[src/rtl/dram_fill_pkg.sv]
// Shared types for the DRAM fill requester: queued request record and FSM states.
package dram_fill_pkg;
  localparam int LANE_W   = 128;
  localparam int ADDR_W   = 22;
  localparam int UPPER_W  = 13;
  localparam int COMMON_W = 9;

  typedef struct packed {
    logic [ADDR_W-1:0]  addr;
    logic [UPPER_W-1:0] victim_upper;
    logic               dirty;
    logic [LANE_W-1:0]  lane;
  } fill_req_t;

  typedef enum logic [1:0] {IDLE, ISSUE, WAIT, DONE} fill_state_e;
endpackage

[src/rtl/dram_fill_requester_fifo.sv]
// Depth 1-2 request queue; a push while full is accepted only alongside a pop.
module dram_req_fifo
  import dram_fill_pkg::*;
#(
  parameter int DEPTH = 2
) (
  input  logic      clk,
  input  logic      rst_n,
  input  logic      push,
  input  logic      pop,
  input  fill_req_t din,
  output logic      full,
  output logic      empty,
  output fill_req_t head
);
  fill_req_t  mem [DEPTH];
  logic       rd_ptr, wr_ptr;
  logic [1:0] count;
  logic       do_push, do_pop;

  function automatic logic bump(input logic p);
    return (DEPTH == 1) ? 1'b0 : ~p;
  endfunction

  assign full    = (count == 2'(DEPTH));
  assign empty   = (count == 2'd0);
  assign do_pop  = pop && !empty;
  assign do_push = push && (!full || do_pop);
  assign head    = mem[rd_ptr];

  always_ff @(posedge clk or negedge rst_n) begin
    if (!rst_n) begin
      rd_ptr <= 1'b0;
      wr_ptr <= 1'b0;
      count  <= 2'd0;
      for (int i = 0; i < DEPTH; i++) mem[i] <= '0;
    end else begin
      if (do_push) begin
        mem[wr_ptr] <= din;
        wr_ptr      <= bump(wr_ptr);
      end
      if (do_pop) rd_ptr <= bump(rd_ptr);
      count <= count + 2'(do_push) - 2'(do_pop);
    end
  end
endmodule

[src/rtl/dram_fill_requester.sv]
// Cache-side line-fill initiator for the DRAM controller's pulse/ack read interface.
// Optional DRAM_FILL_TIMEOUT_EN: re-pulse the active request after TIMEOUT_CYCLES without ack.
module dram_fill_requester
  import dram_fill_pkg::*;
#(
  parameter int FIFO_DEPTH     = 2,
  parameter int TIMEOUT_CYCLES = 40000
) (
  input  logic                main_clk,
  input  logic                main_rst_n,
  input  logic                miss_valid,
  output logic                miss_ready,
  input  logic [ADDR_W-1:0]   miss_addr,
  input  logic [UPPER_W-1:0]  miss_victim_upper,
  input  logic                miss_victim_dirty,
  input  logic [LANE_W-1:0]   miss_victim_lane,
  output logic                fill_valid,
  output logic [ADDR_W-1:0]   fill_addr,
  output logic [LANE_W-1:0]   fill_lane,
  output logic [UPPER_W-1:0]  addr_req_read_dram_side_dram,
  output logic [UPPER_W-1:0]  addr_req_write_dram_side_dram,
  output logic [COMMON_W-1:0] addr_req_common_side_dram,
  output logic [LANE_W-1:0]   lane_from_cache_to_dram_side_dram,
  output logic                dram_controller_entry_dirty_side_dram,
  output logic                dram_controller_req_read_pulse_side_dram,
  input  logic                dram_controller_ack_read_pulse_side_dram,
  input  logic [LANE_W-1:0]   lane_from_dram_to_cache_side_dram,
  output logic                busy,
  output logic                stray_ack
`ifdef DRAM_FILL_TIMEOUT_EN
  ,
  output logic                timeout_seen
`endif
);
  fill_state_e state, state_nxt;
  fill_req_t   miss_req, head, act_q;
  logic        full, empty, push, pop, ack, to_hit;

  assign ack        = dram_controller_ack_read_pulse_side_dram;
  assign miss_ready = !full;
  assign push       = miss_valid && miss_ready;
  assign miss_req   = '{addr: miss_addr, victim_upper: miss_victim_upper,
                        dirty: miss_victim_dirty, lane: miss_victim_lane};

  dram_req_fifo #(.DEPTH(FIFO_DEPTH)) u_fifo (
    .clk   (main_clk),
    .rst_n (main_rst_n),
    .push  (push),
    .pop   (pop),
    .din   (miss_req),
    .full  (full),
    .empty (empty),
    .head  (head)
  );

`ifdef DRAM_FILL_TIMEOUT_EN
  logic [15:0] to_cnt;

  assign to_hit = (state == WAIT) && !ack && (to_cnt == 16'(TIMEOUT_CYCLES - 1));

  // ISSUE always precedes WAIT, so clearing there gives a fresh count per (re)issue
  always_ff @(posedge main_clk or negedge main_rst_n) begin
    if (!main_rst_n) begin
      to_cnt       <= '0;
      timeout_seen <= 1'b0;
    end else begin
      if (state == ISSUE)     to_cnt <= '0;
      else if (state == WAIT) to_cnt <= to_cnt + 16'd1;
      if (to_hit) timeout_seen <= 1'b1;
    end
  end
`else
  logic unused_timeout_cfg;
  assign unused_timeout_cfg = ^32'(TIMEOUT_CYCLES);
  assign to_hit             = 1'b0;
`endif

  always_comb begin
    state_nxt = state;
    pop       = 1'b0;
    case (state)
      IDLE: if (!empty) begin
        pop       = 1'b1;
        state_nxt = ISSUE;
      end
      ISSUE: state_nxt = WAIT;
      WAIT: begin
        if (ack)         state_nxt = DONE;
        else if (to_hit) state_nxt = ISSUE;
      end
      DONE:    state_nxt = IDLE;
      default: state_nxt = IDLE;
    endcase
  end

  always_ff @(posedge main_clk or negedge main_rst_n) begin
    if (!main_rst_n) begin
      state     <= IDLE;
      act_q     <= '0;
      fill_addr <= '0;
      fill_lane <= '0;
      stray_ack <= 1'b0;
    end else begin
      state <= state_nxt;
      if (pop) act_q <= head;
      if (ack) begin
        if (state == WAIT) begin
          fill_addr <= act_q.addr;
          fill_lane <= lane_from_dram_to_cache_side_dram;
        end else begin
          stray_ack <= 1'b1;
        end
      end
    end
  end

  // operands stay on the bus from ISSUE through the ack; act_q only reloads in IDLE
  assign addr_req_read_dram_side_dram             = act_q.addr[ADDR_W-1:COMMON_W];
  assign addr_req_common_side_dram                = act_q.addr[COMMON_W-1:0];
  assign addr_req_write_dram_side_dram            = act_q.victim_upper;
  assign lane_from_cache_to_dram_side_dram        = act_q.lane;
  assign dram_controller_entry_dirty_side_dram    = act_q.dirty;
  assign dram_controller_req_read_pulse_side_dram = (state == ISSUE);
  assign fill_valid                               = (state == DONE);
  assign busy                                     = !empty || (state != IDLE);
endmodule

[config.mk]
export PLATFORM = asap7
export DESIGN_NAME = dram_fill_requester
export DESIGN_NICKNAME = d
export VERILOG_FILES = /design/src/rtl/dram_fill_pkg.sv /design/src/rtl/dram_fill_requester_fifo.sv /design/src/rtl/dram_fill_requester.sv
export SDC_FILE = /design/constraint.sdc
export NUM_CORES = 1
export LEC_CHECK = 0
export ABC_AREA = 1
export BUFFER_PORTS_ARGS = -buffer_cell BUFx2_ASAP7_75t_R
export CAP_MARGIN = 20
export CORE_MARGIN = 1
export CORE_UTILIZATION = 36
export CORNER = BC
export DETAILED_ROUTE_END_ITERATION = 8
export REMOVE_ABC_BUFFERS = 1
export SLEW_MARGIN = 15
export SYNTH_ARGS = -nofsm -noshare
export SYNTH_HDL_FRONTEND = slang
export SYNTH_SLANG_ARGS = --single-unit
[constraint.sdc]
# times in ps, capacitances in fF
create_clock -name main_clk -period 221 [get_ports main_clk]
set_clock_uncertainty 5 [all_clocks]
set_input_delay 11.05 -clock main_clk [delete_from_list [all_inputs] [get_ports main_clk]]
set_output_delay 11.05 -clock main_clk [all_outputs]
set_load 10 [all_outputs]
==> metrics.md, run 1 <==
| Metric | Value |
|---|---|
| Commonest cells after routing, fill and taps aside | `BUFx2, DFFASRHQNx1, TIEHIx1, OAI21x1, NAND3x1` |
| Die W | `38.4 µm` |
| Slowest stage cell, crit path | `DFFASRHQNx1` |
| Port Buffers | `614` |
| Gate Count Post-Synth | `2825` |
| Tcrit/Tclk final | `1.03` |
| Root buffer cell | `BUFx8` |
| Worst skew pair latency | `75 ps` |
| Req. time, crit path | `272 ps` |
| Internal power | `15.0 mW` |
| Final Hold Fails | `0` |
| First-pass GRT wire length | `18.8 mm` |
| Num CTS Buffers | `37` |
| Vias | `39.6k` |
| Fin cells | `6086` |
| Placed cell area | `555 µm²` |
| Reg-to-reg slack, setup | `-7 ps` |
| Leak pwr | `337 nW` |
| Synth top area share | `0.514` |
| Placed Cells | `4383` |
| Outcome | `finished, violations left` |
| Min Tclk post-route | `228 ps` |
| Crit path from | `u_fifo.rd_ptr` |
| TritonRoute pass-1 iters | `4` |
| TritonCTS sink count | `649` |
| Clock-pin slew on the worst setup and hold paths | `15 ps` |
| Clk pwr share | `0.116` |
| DIE HEIGHT | `38.4 µm` |
| Htree depth | `2` |
| Detailed placement HPWL | `8.74 mm` |
| Hold wc startpoint | `lane_from_dram_to_cache_side_dram[24]` |
| RSZ-0062 raised after global routing | `yes` |
| Longest Clk Path Bufs | `3` |
| Worst r2r dst | `lane_from_cache_to_dram_side_dram[6]` |
| Max cap viols | `0` |
| Synthesized area | `478 µm²` |
| Slowest stage delay, CP | `48 ps` |
| NetSw | `13.9 mW` |
| Slew HR | `0.296` |
| Routed wire length per instance | `2.30 µm` |
| Yosys cell types | `21` |
| Max Slew Vio Count | `0` |
| Total gr overflow | `0` |
| Commonest non-fill, non-tap cell in the layout | `BUFx2` |
| Setup ws final | `-7.25 ps` |
| Fmax | `4380 MHz` |
| GR Util All Layers | `0.0988` |
| Mean Syn Cell Area | `0.169 µm²` |
| Reg-to-Reg Start | `u_fifo.rd_ptr` |
| Seq/Total Area, Yosys | `0.514` |
| Failing checks | `setup timing` |
| Arrival time worst endpoint | `280 ps` |
| Fin Hold WS | `5.60 ps` |
| Cell Pwr Density | `41800 nW/µm²` |
| Core ar. | `1320 µm²` |
| Logic pwr share | `0.564` |
| CTS tree | `built` |
| Starting density of the core | `0.363` |
| Largest net degree at the start of global routing | `59` |
| Full die area | `1480 µm²` |
| Number of remaining DRC errors | `0` |
| Crit-path leading delay family | `buffers and inverters` |
| Worst hold endpoint | `fill_lane[24]` |
| Worst path bufs/invs | `3` |
| Final wirelength | `14.0 mm` |
| Vias/cell | `6.50` |
| Hold path depth | `8` |
| Number of global-route vias before repair | `32.0k` |
| Area Overhead vs Synth | `44.5%` |
| Synth Register Bits | `649` |
| CP max FO | `53` |
| Share of cells above drive strength 1 | `0.482` |
| ANT nets after route | `0` |
| Design area | `691 µm²` |
| Worst setup path class | `register to register` |
| Antenna Cells | `0` |
| Area contributors post-synth | `DFFASRHQNx1, NAND3x1, OAI21x1, AOI21x1, NOR2x1` |
| Rows | `134` |
| Layout Nets | `6022` |
| Worst Tran Pin Value | `225 ps` |
| Final Setup Violations | `18` |
| Sw Ratio | `0.480` |
| Post-synth top area cell | `DFFASRHQNx1` |
| Fin util | `0.525` |
| GP Congestion | `0.566` |
| DR iter-0 viols | `624` |
| Worst Hold Class | `input pin to register` |
| Boundary pin count | `615` |
| Peak VDD IR | `13.9 mV` |
| Cells along the critical path | `BUFx6f > INVx3 > BUFx8 > AO21x1 > AOI21x1` |
| Ys Warns | `1` |
| Worst Setup End Kind | `register` |
| CP Launch Type | `register` |
| Seq pwr share | `0.320` |
| Reg2Reg Depth | `5` |
-- metrics by stage --
stage                     total power, mW  setup TNS, ps  setup slack [ps]
final                                28.9          -82.6             -7.25
after global routing                 29.7          -9.66             -3.72
after CTS                            28.4              0             0.243
after detailed placement             24.6         -0.866            -0.306
after global placement               24.5              0              2.30
after floorplan                      17.7        -677739             -1660
-- registers in the layout, indices dropped and copies added, names as in the netlist --
register	count
fill_addr	22
stray_ack	1
u_fifo.wr_ptr	1
u_fifo.rd_ptr	1
addr_req_common_side_dram	9
dram_controller_entry_dirty_side_dram	1
state	2
addr_req_read_dram_side_dram	13
addr_req_write_dram_side_dram	13
lane_from_cache_to_dram_side_dram	128
u_fifo.count	2
fill_lane	128
u_fifo.mem	328
-- layer usage --
metal  routed length, µm  vias up  GRT usage
M7                     0        -          0
M6                     2        0          0
M5                   298        8     0.0127
M4                  1940      295     0.0371
M3                  6790     3061      0.193
M2                  4990    22000      0.243
M1                     -    14300          -
-- synth_stat cells --
cell type / number
TIEHIx1: 1
OAI21x1: 352
AOI21x1: 295
INVx1: 322
NAND2x1: 24
INVx2: 3
NOR2x2: 102
BUFx4f: 47
BUFx3: 42
BUFx2: 79
AO21x1: 165
XOR2x2: 4
AND2x4: 2
NAND3x1: 328
BUFx10: 1
DFFASRHQNx1: 649
BUFx12f: 33
NAND2x2: 2
BUFx6f: 13
AND2x2: 166
NOR2x1: 195
-- layout make-up --
class	instances	area [µm²]
Clock buffer	53	13.6
Inverter	325	14.3
Sequential cell	649	246
Tie cell	649	28.4
Clock inverter	10	0.948
Fill cell	5739	626
Timing Repair Buffer	2428	185
Tap cell	336	9.80
Multi-Input combinational cell	1636	193
-- cells by family (layout without fill, tap and decap cells) --
family                 after synthesis  count (layout)  share of synthesized area
AND/OR/NAND/NOR                    819             820                      0.213
other                                1             649                  0.0000915
AO/OA/AOI/OAI                      812             812                      0.188
XOR/XNOR                             4               4                    0.00134
buffers and inverters              540            2816                     0.0835
flip-flops                         649             649                      0.514
-- repair_timing --
action	4_1_cts	5_1_grt
setup buffers	3	14
setup endpoints to repair	19	98
pin swaps	0	6
endpoints found under the hold margin	1080	235
cloned	0	4
hold buffers	891	729
resized for setup	4	19
-- worst min-delay path: stages --
cell and delay [ps]:
BUFx2 11, BUFx2 12, BUFx2 12, BUFx2 12, BUFx2 12, BUFx2 14
NOR2x2 8, AOI21x1 6
-- power by group through the flow --
stage	combinational [mW]	sequential, mW	clock [mW]
after global placement	15.2	9.29	0
after CTS	15.8	9.21	3.40
after detailed placement	15.3	9.32	0
final	16.3	9.25	3.35
after floorplan	9.86	7.87	0
after global routing	16.9	9.35	3.52
-- how the worst max path moves through the flow --
| stage | endpoint | cells past startpoint |
|---|---|---|
| 2_1_floorplan | u_fifo.mem[0] | 3 |
| 3_3_place_gp | u_fifo.mem[96] | 5 |
| 3_5_place_dp | u_fifo.mem[73] | 5 |
| 4_1_cts | busy | 4 |
| 5_1_grt | fill_lane[75] | 8 |
| 6_report | lane_from_cache_to_dram_side_dram[6] | 5 |
Note: power is estimated with default switching activity, not from simulation.
==> inputs of run 2 (changes only) <==
- CORE_ASPECT_RATIO: not set -> 1.1
- CORE_MARGIN: 1 -> not set
==> run 2 against run 1 <==
The run still ends with setup timing unresolved; fmax decreased by 1.7%; utilization increased by 0.47 points; wire length increased by 2.8%; final area increased by 1.3%; critical path type unchanged; highest routed layer is now M5.
==> metrics.md, run 2 (synthesized netlist as in run 1, its figures left out) <==
| Metric | Value |
|---|---|
| GR Util All Layers | `0.101 (+0.00262)` |
| Cell Pwr Density | `41900 nW/µm² (+0.29%)` |
| Max Slew Vio Count | `0 (unchanged)` |
| CP max FO | `50 (-5.7%)` |
| Setup TNS | `-159 ps (-76.0 ps)` |
| Final Setup Violations | `34 (+16)` |
| Vias/cell | `6.54 (+0.62%)` |
| CTS tree | `built` |
| Worst skew pair latency | `78 ps (+2 ps)` |
| Arrival time worst endpoint | `292 ps (+13 ps)` |
| Layout Nets | `6057 (+0.58%)` |
| Core ar. | `1320 µm² (+0.38%)` |
| DR iter-0 viols | `854 (+37%)` |
| DIE HEIGHT | `40.2 µm (+4.6%)` |
| Register name with the most flops | `u_fifo.mem` |
| Number of remaining DRC errors | `0 (unchanged)` |
| Setup ws final | `-11.1 ps (-3.86 ps)` |
| Crit-path leading delay family | `flip-flops` |
| Min Tclk post-route | `232 ps (+3.86 ps)` |
| Failing checks | `setup timing` |
| Tcrit/Tclk final | `1.05 (+0.0174)` |
| Clk pwr share | `0.115 (about the same)` |
| Seq pwr share | `0.315 (-0.005)` |
| Worst Setup End Kind | `register` |
| Logic pwr share | `0.570 (+0.006)` |
| Fin Hold WS | `5.14 ps (-0.460 ps)` |
| Longest Clk Path Bufs | `3 (unchanged)` |
| M4 wire length | `2.31 mm (+19%)` |
| Reg-to-reg slack, setup | `-11 ps (-4 ps)` |
| Global routing's busiest layer | `M2` |
| Cells along the critical path | `BUFx16f > NAND3x2 > OAI21x1` |
| Share of cells above drive strength 1 | `0.489 (+0.00685)` |
| Boundary pin count | `615 (unchanged)` |
| Peak VDD IR | `13.5 mV (-2.9%)` |
| Slowest stage delay, CP | `60 ps (+12 ps)` |
| M3 usage | `0.181 (-0.0118)` |
| Htree depth | `2 (unchanged)` |
| Leak pwr | `345 nW (+2.3%)` |
| Root buffer cell | `BUFx8` |
| Largest net degree at the start of global routing | `59 (unchanged)` |
| Routed wire length per instance | `2.35 µm (+1.9%)` |
| Worst Tran Pin Value | `250 ps (+24.3 ps)` |
| Slowest stage cell, crit path | `DFFASRHQNx1` |
| Number of global-route vias before repair | `31.7k (-1.1%)` |
| Final wirelength | `14.4 mm (+2.8%)` |
| Sw Ratio | `0.481 (about the same)` |
| Slew HR | `0.220 (-0.0760)` |
| Worst Hold Class | `input pin to register` |
| Final Hold Fails | `0 (unchanged)` |
| Req. time, crit path | `281 ps (+9 ps)` |
| Fin cells | `6139 (+0.87%)` |
| TritonRoute pass-1 iters | `6 (+2)` |
| Rows | `141 (+5.2%)` |
| First-pass GRT wire length | `19.0 mm (+1.3%)` |
| Commonest non-fill, non-tap cell in the layout | `BUFx2` |
| Reg-to-Reg Start | `u_fifo.wr_ptr` |
| Clock-pin slew on the worst setup and hold paths | `16 ps (about the same)` |
| Port Buffers | `614 (unchanged)` |
| Fmax | `4310 MHz (-1.7%)` |
| Starting density of the core | `0.362 (-0.00139)` |
| Crit path from | `u_fifo.wr_ptr` |
| Total gr overflow | `0 (unchanged)` |
| Worst setup path class | `register to register` |
| CP Launch Type | `register` |
| Outcome | `finished, violations left` |
| NetSw | `14.1 mW (+1.6%)` |
| Detailed placement HPWL | `9.12 mm (+4.4%)` |
| Hold wc startpoint | `miss_victim_lane[110]` |
| Placed Cells | `4414 (+0.71%)` |
| Area Overhead vs Synth | `46.3%` |
| Max cap viols | `0 (unchanged)` |
| Commonest cells after routing, fill and taps aside | `BUFx2, DFFASRHQNx1, TIEHIx1, OAI21x1, INVx1` |
| Max reg flops | `328 (unchanged)` |
| M3 Wirelength | `6.46 mm (-4.9%)` |
| GP Congestion | `0.584 (+3.2%)` |
| Die W | `36.8 µm (-4.4%)` |
| Num CTS Buffers | `37 (unchanged)` |
| WL M2 | `5.38 mm (+7.8%)` |
| Antenna Cells | `0 (unchanged)` |
| Worst path bufs/invs | `1 (-2)` |
| Internal power | `15.2 mW (+1.5%)` |
| RSZ-0062 raised after global routing | `yes` |
| Vias | `40.2k (+1.5%)` |
| M4 Track Usage GR | `0.0450 (+0.00788)` |
| ANT nets after route | `0 (unchanged)` |
| Full die area | `1480 µm² (about the same)` |
| TritonCTS sink count | `649 (unchanged)` |
| GRT M2 Usage | `0.265 (+0.0221)` |
run 2: cell types whose count changed in the layout (fill, tap and decap cells not counted), sizes merged:
cell	previous run	this run
AND2	169	168
BUF	2481	2515
CKINVDC	0	4
INV	335	334
run 2: stage by stage:
stage	power [mW]	util	area [µm²]	setup slack, ps
3_5_place_dp	24.8	0.423	559	6.10
6_report	29.3	0.529	700	-11.1
3_3_place_gp	24.7	0.423	559	7.66
2_1_floorplan	17.7	-	481	-1660
5_1_grt	30.2	0.529	700	-16.6
4_1_cts	28.6	0.484	640	0.912
run 2: path summary, 6_finish.rpt:
| check | end | cells past startpoint |
|---|---|---|
| worst max-delay path | u_fifo.mem[214] | 3 |
| min in group asynchronous | u_fifo.mem[178] | 5 |
| worst max register to register | u_fifo.mem[214] | 3 |
| max in group asynchronous | lane_from_cache_to_dram_side_dram[122] | 6 |
| worst min-delay path | u_fifo.mem[274] | 7 |
| worst min register to register | fill_addr[20] | 1 |
run 2: timing repair:
| action | in CTS | in global routing |
|---|---|---|
| gates resized for setup | 2 | 54 |
| endpoints found under the setup margin | 2 | 100 |
| endpoints found under the hold margin | 1007 | 244 |
| pin swaps | 0 | 10 |
| setup buffers | 2 | 20 |
| gates cloned | 0 | 1 |
| hold buffers | 897 | 743 |
run 2: per-layer routing:
| metal | part of all wire | up-vias |
|---|---|---|
| M1 | - | 14300 |
| M3 | 0.45 | 3385 |
| M2 | 0.37 | 22300 |
| M5 | 0.018 | 0 |
| M4 | 0.16 | 221 |
| M7 | 0 | - |
| M6 | 0 | 0 |
run 2: cell type report:
cell class	instances	area, µm²
Tap cell	353	10.3
Clock inverter	13	2.08
Multi-Input combinational cell	1635	194
Clock buffer	51	13.2
Inverter	325	14.4
Timing Repair Buffer	2464	191
Sequential cell	649	246
Tie cell	649	28.4
Fill cell	5787	622
run 2: worst register-to-register path, stage delays in order (launching register included):
cell and delay [ps]:
DFFASRHQNx1 60, BUFx16f 29, NAND3x2 117, OAI21x1 13
run 2: power by group through the flow:
| stage | Sequential, mW | Combinational, mW | Clock (mW) |
|---|---|---|---|
| after global placement | 9.30 | 15.4 | 0 |
| final | 9.25 | 16.7 | 3.37 |
| after detailed placement | 9.32 | 15.5 | 0 |
| after global routing | 9.35 | 17.3 | 3.53 |
| after floorplan | 7.87 | 9.86 | 0 |
| after CTS | 9.21 | 16.0 | 3.42 |
==> inputs of run 3 (changes only) <==
- CTS_CLUSTER_SIZE: not set -> 12
- SYNTH_HIERARCHICAL: not set -> 1
- SYNTH_MINIMUM_KEEP_SIZE: not set -> 0
==> run 3 against run 2 <==
Die area barely moved; synthesized area barely moved; utilization rose by 2.7 points; count of clock-buffer cells in the layout rose by 10; flip-flop and latch count did not move; clock power rose by 26%; final area rose by 5.1%; highest routed layer is now M6; wire length rose by 12%; total power rose by 9.3%; the flow still finishes with violations (setup timing); fmax fell by 5.4%; final cell count rose by 11%; first-iteration DRC count rose by 1.2%.
==> metrics.md, run 3 <==
| Metric | Value |
|---|---|
| Vias/cell | `6.55 (about the same)` |
| Slew HR | `0.403 (+0.183)` |
| Synth Register Bits | `649 (unchanged)` |
| DIE HEIGHT | `40.2 µm (about the same)` |
| Fraction of the mapped netlist area in adder cells | `0 (unchanged)` |
| Starting density of the core | `0.362 (about the same)` |
| Area Overhead vs Synth | `53.7%` |
| Core ar. | `1320 µm² (unchanged)` |
| Clock-pin slew on the worst setup and hold paths | `10 ps (-6 ps)` |
| Failing checks | `setup timing` |
| ANT nets after route | `0 (unchanged)` |
| Fmax | `4070 MHz (-5.4%)` |
| Port Buffers | `614 (unchanged)` |
| Gate Count Post-Synth | `3342 (+18%)` |
| Reg2Reg Depth | `13 (+10)` |
| WL M2 | `5.74 mm (+6.8%)` |
| Largest net degree at the start of global routing | `76 (+29%)` |
| Placed Cells | `4881 (+11%)` |
| Commonest non-fill, non-tap cell in the layout | `BUFx2` |
| Yosys cell types | `20 (-4.8%)` |
| Detailed placement HPWL | `9.30 mm (+2.0%)` |
| Final wirelength | `16.1 mm (+12%)` |
| Arrival time worst endpoint | `304 ps (+11 ps)` |
| CP max FO | `8 (-84%)` |
| Worst hold endpoint | `u_fifo/mem[253]` |
| Antenna Cells | `0 (unchanged)` |
| Seq/Total Area, Yosys | `0.514 (about the same)` |
| Post-synthesis async set-or-reset flop share | `1.00 (unchanged)` |
| Rows | `141 (unchanged)` |
| Synthesized area | `479 µm² (about the same)` |
| Post-synthesis xor/xnor area fraction | `0.00134 (about the same)` |
| Worst path bufs/invs | `7 (+6)` |
| Min Tclk post-route | `245 ps (+13.4 ps)` |
| Max Slew Vio Count | `0 (unchanged)` |
| Post-synth top cells | `DFFASRHQNx1, INVx1, OAI21x1` |
| Total gr overflow | `0 (unchanged)` |
| Ys flop type | `DFFASRHQNx1` |
| Leak pwr | `378 nW (+9.5%)` |
| First-pass GRT wire length | `20.4 mm (+7.6%)` |
| Final Hold Fails | `0 (unchanged)` |
| Post-synthesis compound-gate area fraction | `0.213 (+0.0246)` |
| Tcrit/Tclk final | `1.11 (+0.0604)` |
| Reg-to-reg slack, setup | `-24 ps (-13 ps)` |
| Max cap viols | `0 (unchanged)` |
| Share of cells above drive strength 1 | `0.456 (-0.0328)` |
| Routed wire length per instance | `2.35 µm (+0.27%)` |
| Post-synthesis simple-gate area fraction | `0.171 (-0.0413)` |
| Die W | `36.8 µm (about the same)` |
| Vias | `44.7k (+11%)` |
| GR Util All Layers | `0.108 (+0.00663)` |
| Slowest stage delay, CP | `44 ps (-15 ps)` |
| Synth top area share | `0.514 (about the same)` |
| Root buffer cell | `BUFx8` |
| TritonCTS sink count | `649 (unchanged)` |
| Hold path depth | `8 (+1)` |
| Final Setup Violations | `393 (+1100%)` |
| Worst r2r dst | `u_fifo/mem[24]` |
| Design area | `736 µm² (+5.1%)` |
| CTS tree | `built` |
| Hold wc startpoint | `miss_victim_lane[89]` |
| Worst setup path class | `register to register` |
| Slowest stage cell, crit path | `DFFASRHQNx1` |
| RSZ-0062 raised after global routing | `yes` |
| GP Congestion | `0.581 (-0.43%)` |
| Worst skew pair latency | `83 ps (+5 ps)` |
| Outcome | `finished, violations left` |
| Crit-path leading delay family | `buffers and inverters` |
| Placed cell area | `564 µm² (+0.84%)` |
| Htree depth | `2 (unchanged)` |
| Area contributors post-synth | `DFFASRHQNx1, OAI21x1, AO21x1, INVx1, NAND2x1` |
| Worst Tran Pin Value | `191 ps (-58.7 ps)` |
| TritonRoute pass-1 iters | `6 (unchanged)` |
| Number of remaining DRC errors | `0 (unchanged)` |
| Register name with the most flops | `u_fifo/mem` |
| Worst Hold Class | `input pin to register` |
| Req. time, crit path | `279 ps (-2 ps)` |
| Number of global-route vias before repair | `34.7k (+9.7%)` |
| Full die area | `1480 µm² (about the same)` |
| Reg-to-Reg Start | `u_fifo/count[0]` |
| Commonest cells after routing, fill and taps aside | `BUFx2, DFFASRHQNx1, TIEHIx1, INVx1, OAI21x1` |
| Layout Nets | `6769 (+12%)` |
| Peak VDD IR | `15.5 mV (+15%)` |
| Ys Warns | `33 (+32)` |
| Setup ws final | `-24.5 ps (-13.4 ps)` |
| Mean Syn Cell Area | `0.143 µm² (-15%)` |
| M4 wire length | `2.59 mm (+12%)` |
| Post-synth top area cell | `DFFASRHQNx1` |
| Cells along the critical path | `BUFx3 > INVx2 > NOR2x2 > INVx2 > AND2x4 > INVx3 > AOI21x1 > NAND2x2 > BUFx12f > BUFx12f > BUFx12f > NAND2x2 > OA21x2` |
| Longest Clk Path Bufs | `3 (unchanged)` |
| Pre-CTS setup slack | `-22.2 ps (-28.3 ps)` |
| Cell Pwr Density | `43600 nW/µm² (+4.0%)` |
| CP Launch Type | `register` |
| Largest family of logic cells by synthesized area | `compound AO/OA/AOI/OAI gates` |
| M3 Wirelength | `7.27 mm (+13%)` |
| Max reg flops | `328 (unchanged)` |
| Total Power | `32.1 mW (+9.3%)` |
| Crit path top cell by count | `BUFx12f` |
| Worst Setup End Kind | `register` |
| Boundary pin count | `615 (unchanged)` |
| Fin cells | `6829 (+11%)` |
| DR iter-0 viols | `864 (+1.2%)` |
| Num CTS Buffers | `60 (+62%)` |
## run 3: cell types whose count changed after synthesis, moves of 33 or more
| cell | delta |
|---|---|
| AOI21x1 | -293 |
| NOR2x2 | -100 |
| OA21x2 | +164 |
| AND3x1 | +165 |
| OAI21x1 | +127 |
| AO21x1 | +165 |
| BUFx12f | -33 |
| AND2x2 | -164 |
| NAND2x1 | +296 |
| NAND3x1 | -178 |
| BUFx2 | +115 |
| INVx1 | +327 |
## run 3: metal layers
| metal | GRT usage | share of wire |
|---|---|---|
| M3 | 0.197 | 0.45 |
| M4 | 0.0431 | 0.16 |
| M6 | 0 | 0.00037 |
| M2 | 0.281 | 0.36 |
| M5 | 0.0145 | 0.028 |
| M7 | 0 | 0 |
## run 3: layout make-up
type / count / area, µm²
Fill cell: 5961 / 586
Sequential cell: 649 / 246
Timing Repair Buffer: 2670 / 216
Multi-Input combinational cell: 1789 / 187
Inverter: 654 / 28.8
Tie cell: 649 / 28.4
Clock buffer: 61 / 18.6
Tap cell: 353 / 10.3
Clock inverter: 4 / 1.31
## run 3: per-stage QoR
stage / setup TNS [ps] / util / hold slack [ps]
floorplan: -779410 / - / -10.9
global placement: -5229 / 0.427 / 19.8
detailed placement: -5318 / 0.427 / 20.1
CTS: -5554 / 0.503 / -61.1
global route: -9304 / 0.557 / 0.449
finish: -5974 / 0.557 / 6.35
## run 3: logic make-up after synthesis
kind of cell / Yosys count
other cells: 2
compound gates: 975
flops: 649
simple gates: 810
xor+xnor: 4
buf+inv: 902
## run 3: what timing repair did
action,4_1_cts,5_1_grt
hold buffers,997,818
pin swaps,71,105
gates cloned,13,26
endpoints found under the setup margin,364,406
hold endpoints to repair,1104,307
setup buffers,8,26
## run 3: how the worst max path moves through the flow
stage | startpoint | to | slack, ps | depth (start not counted)
after global placement | u_fifo/count[0] | u_fifo/mem[44] | -21 | 12
final | u_fifo/count[0] | u_fifo/mem[24] | -24 | 13
after CTS | state[0] | u_fifo/mem[188] | -22 | 11
after floorplan | u_fifo/count[1] | u_fifo/mem[0] | -2305 | 9
after detailed placement | u_fifo/count[0] | u_fifo/mem[18] | -22 | 12
after global routing | state[0] | u_fifo/mem[93] | -34 | 11
## run 3: worst reg2reg max path, delay by kind of cell (launching register included)
kind | cells | stage delay (ps)
simple gates | 4 | 50
compound gates | 2 | 33
buf+inv | 7 | 95
flops | 1 | 44
## run 3: where the power goes
group	switching, mW	internal [mW]	total [mW]
sequential	1.02	7.47	8.49
clock	1.79	2.45	4.24
combinational	12.1	7.21	19.3
total	14.9	17.1	32.1
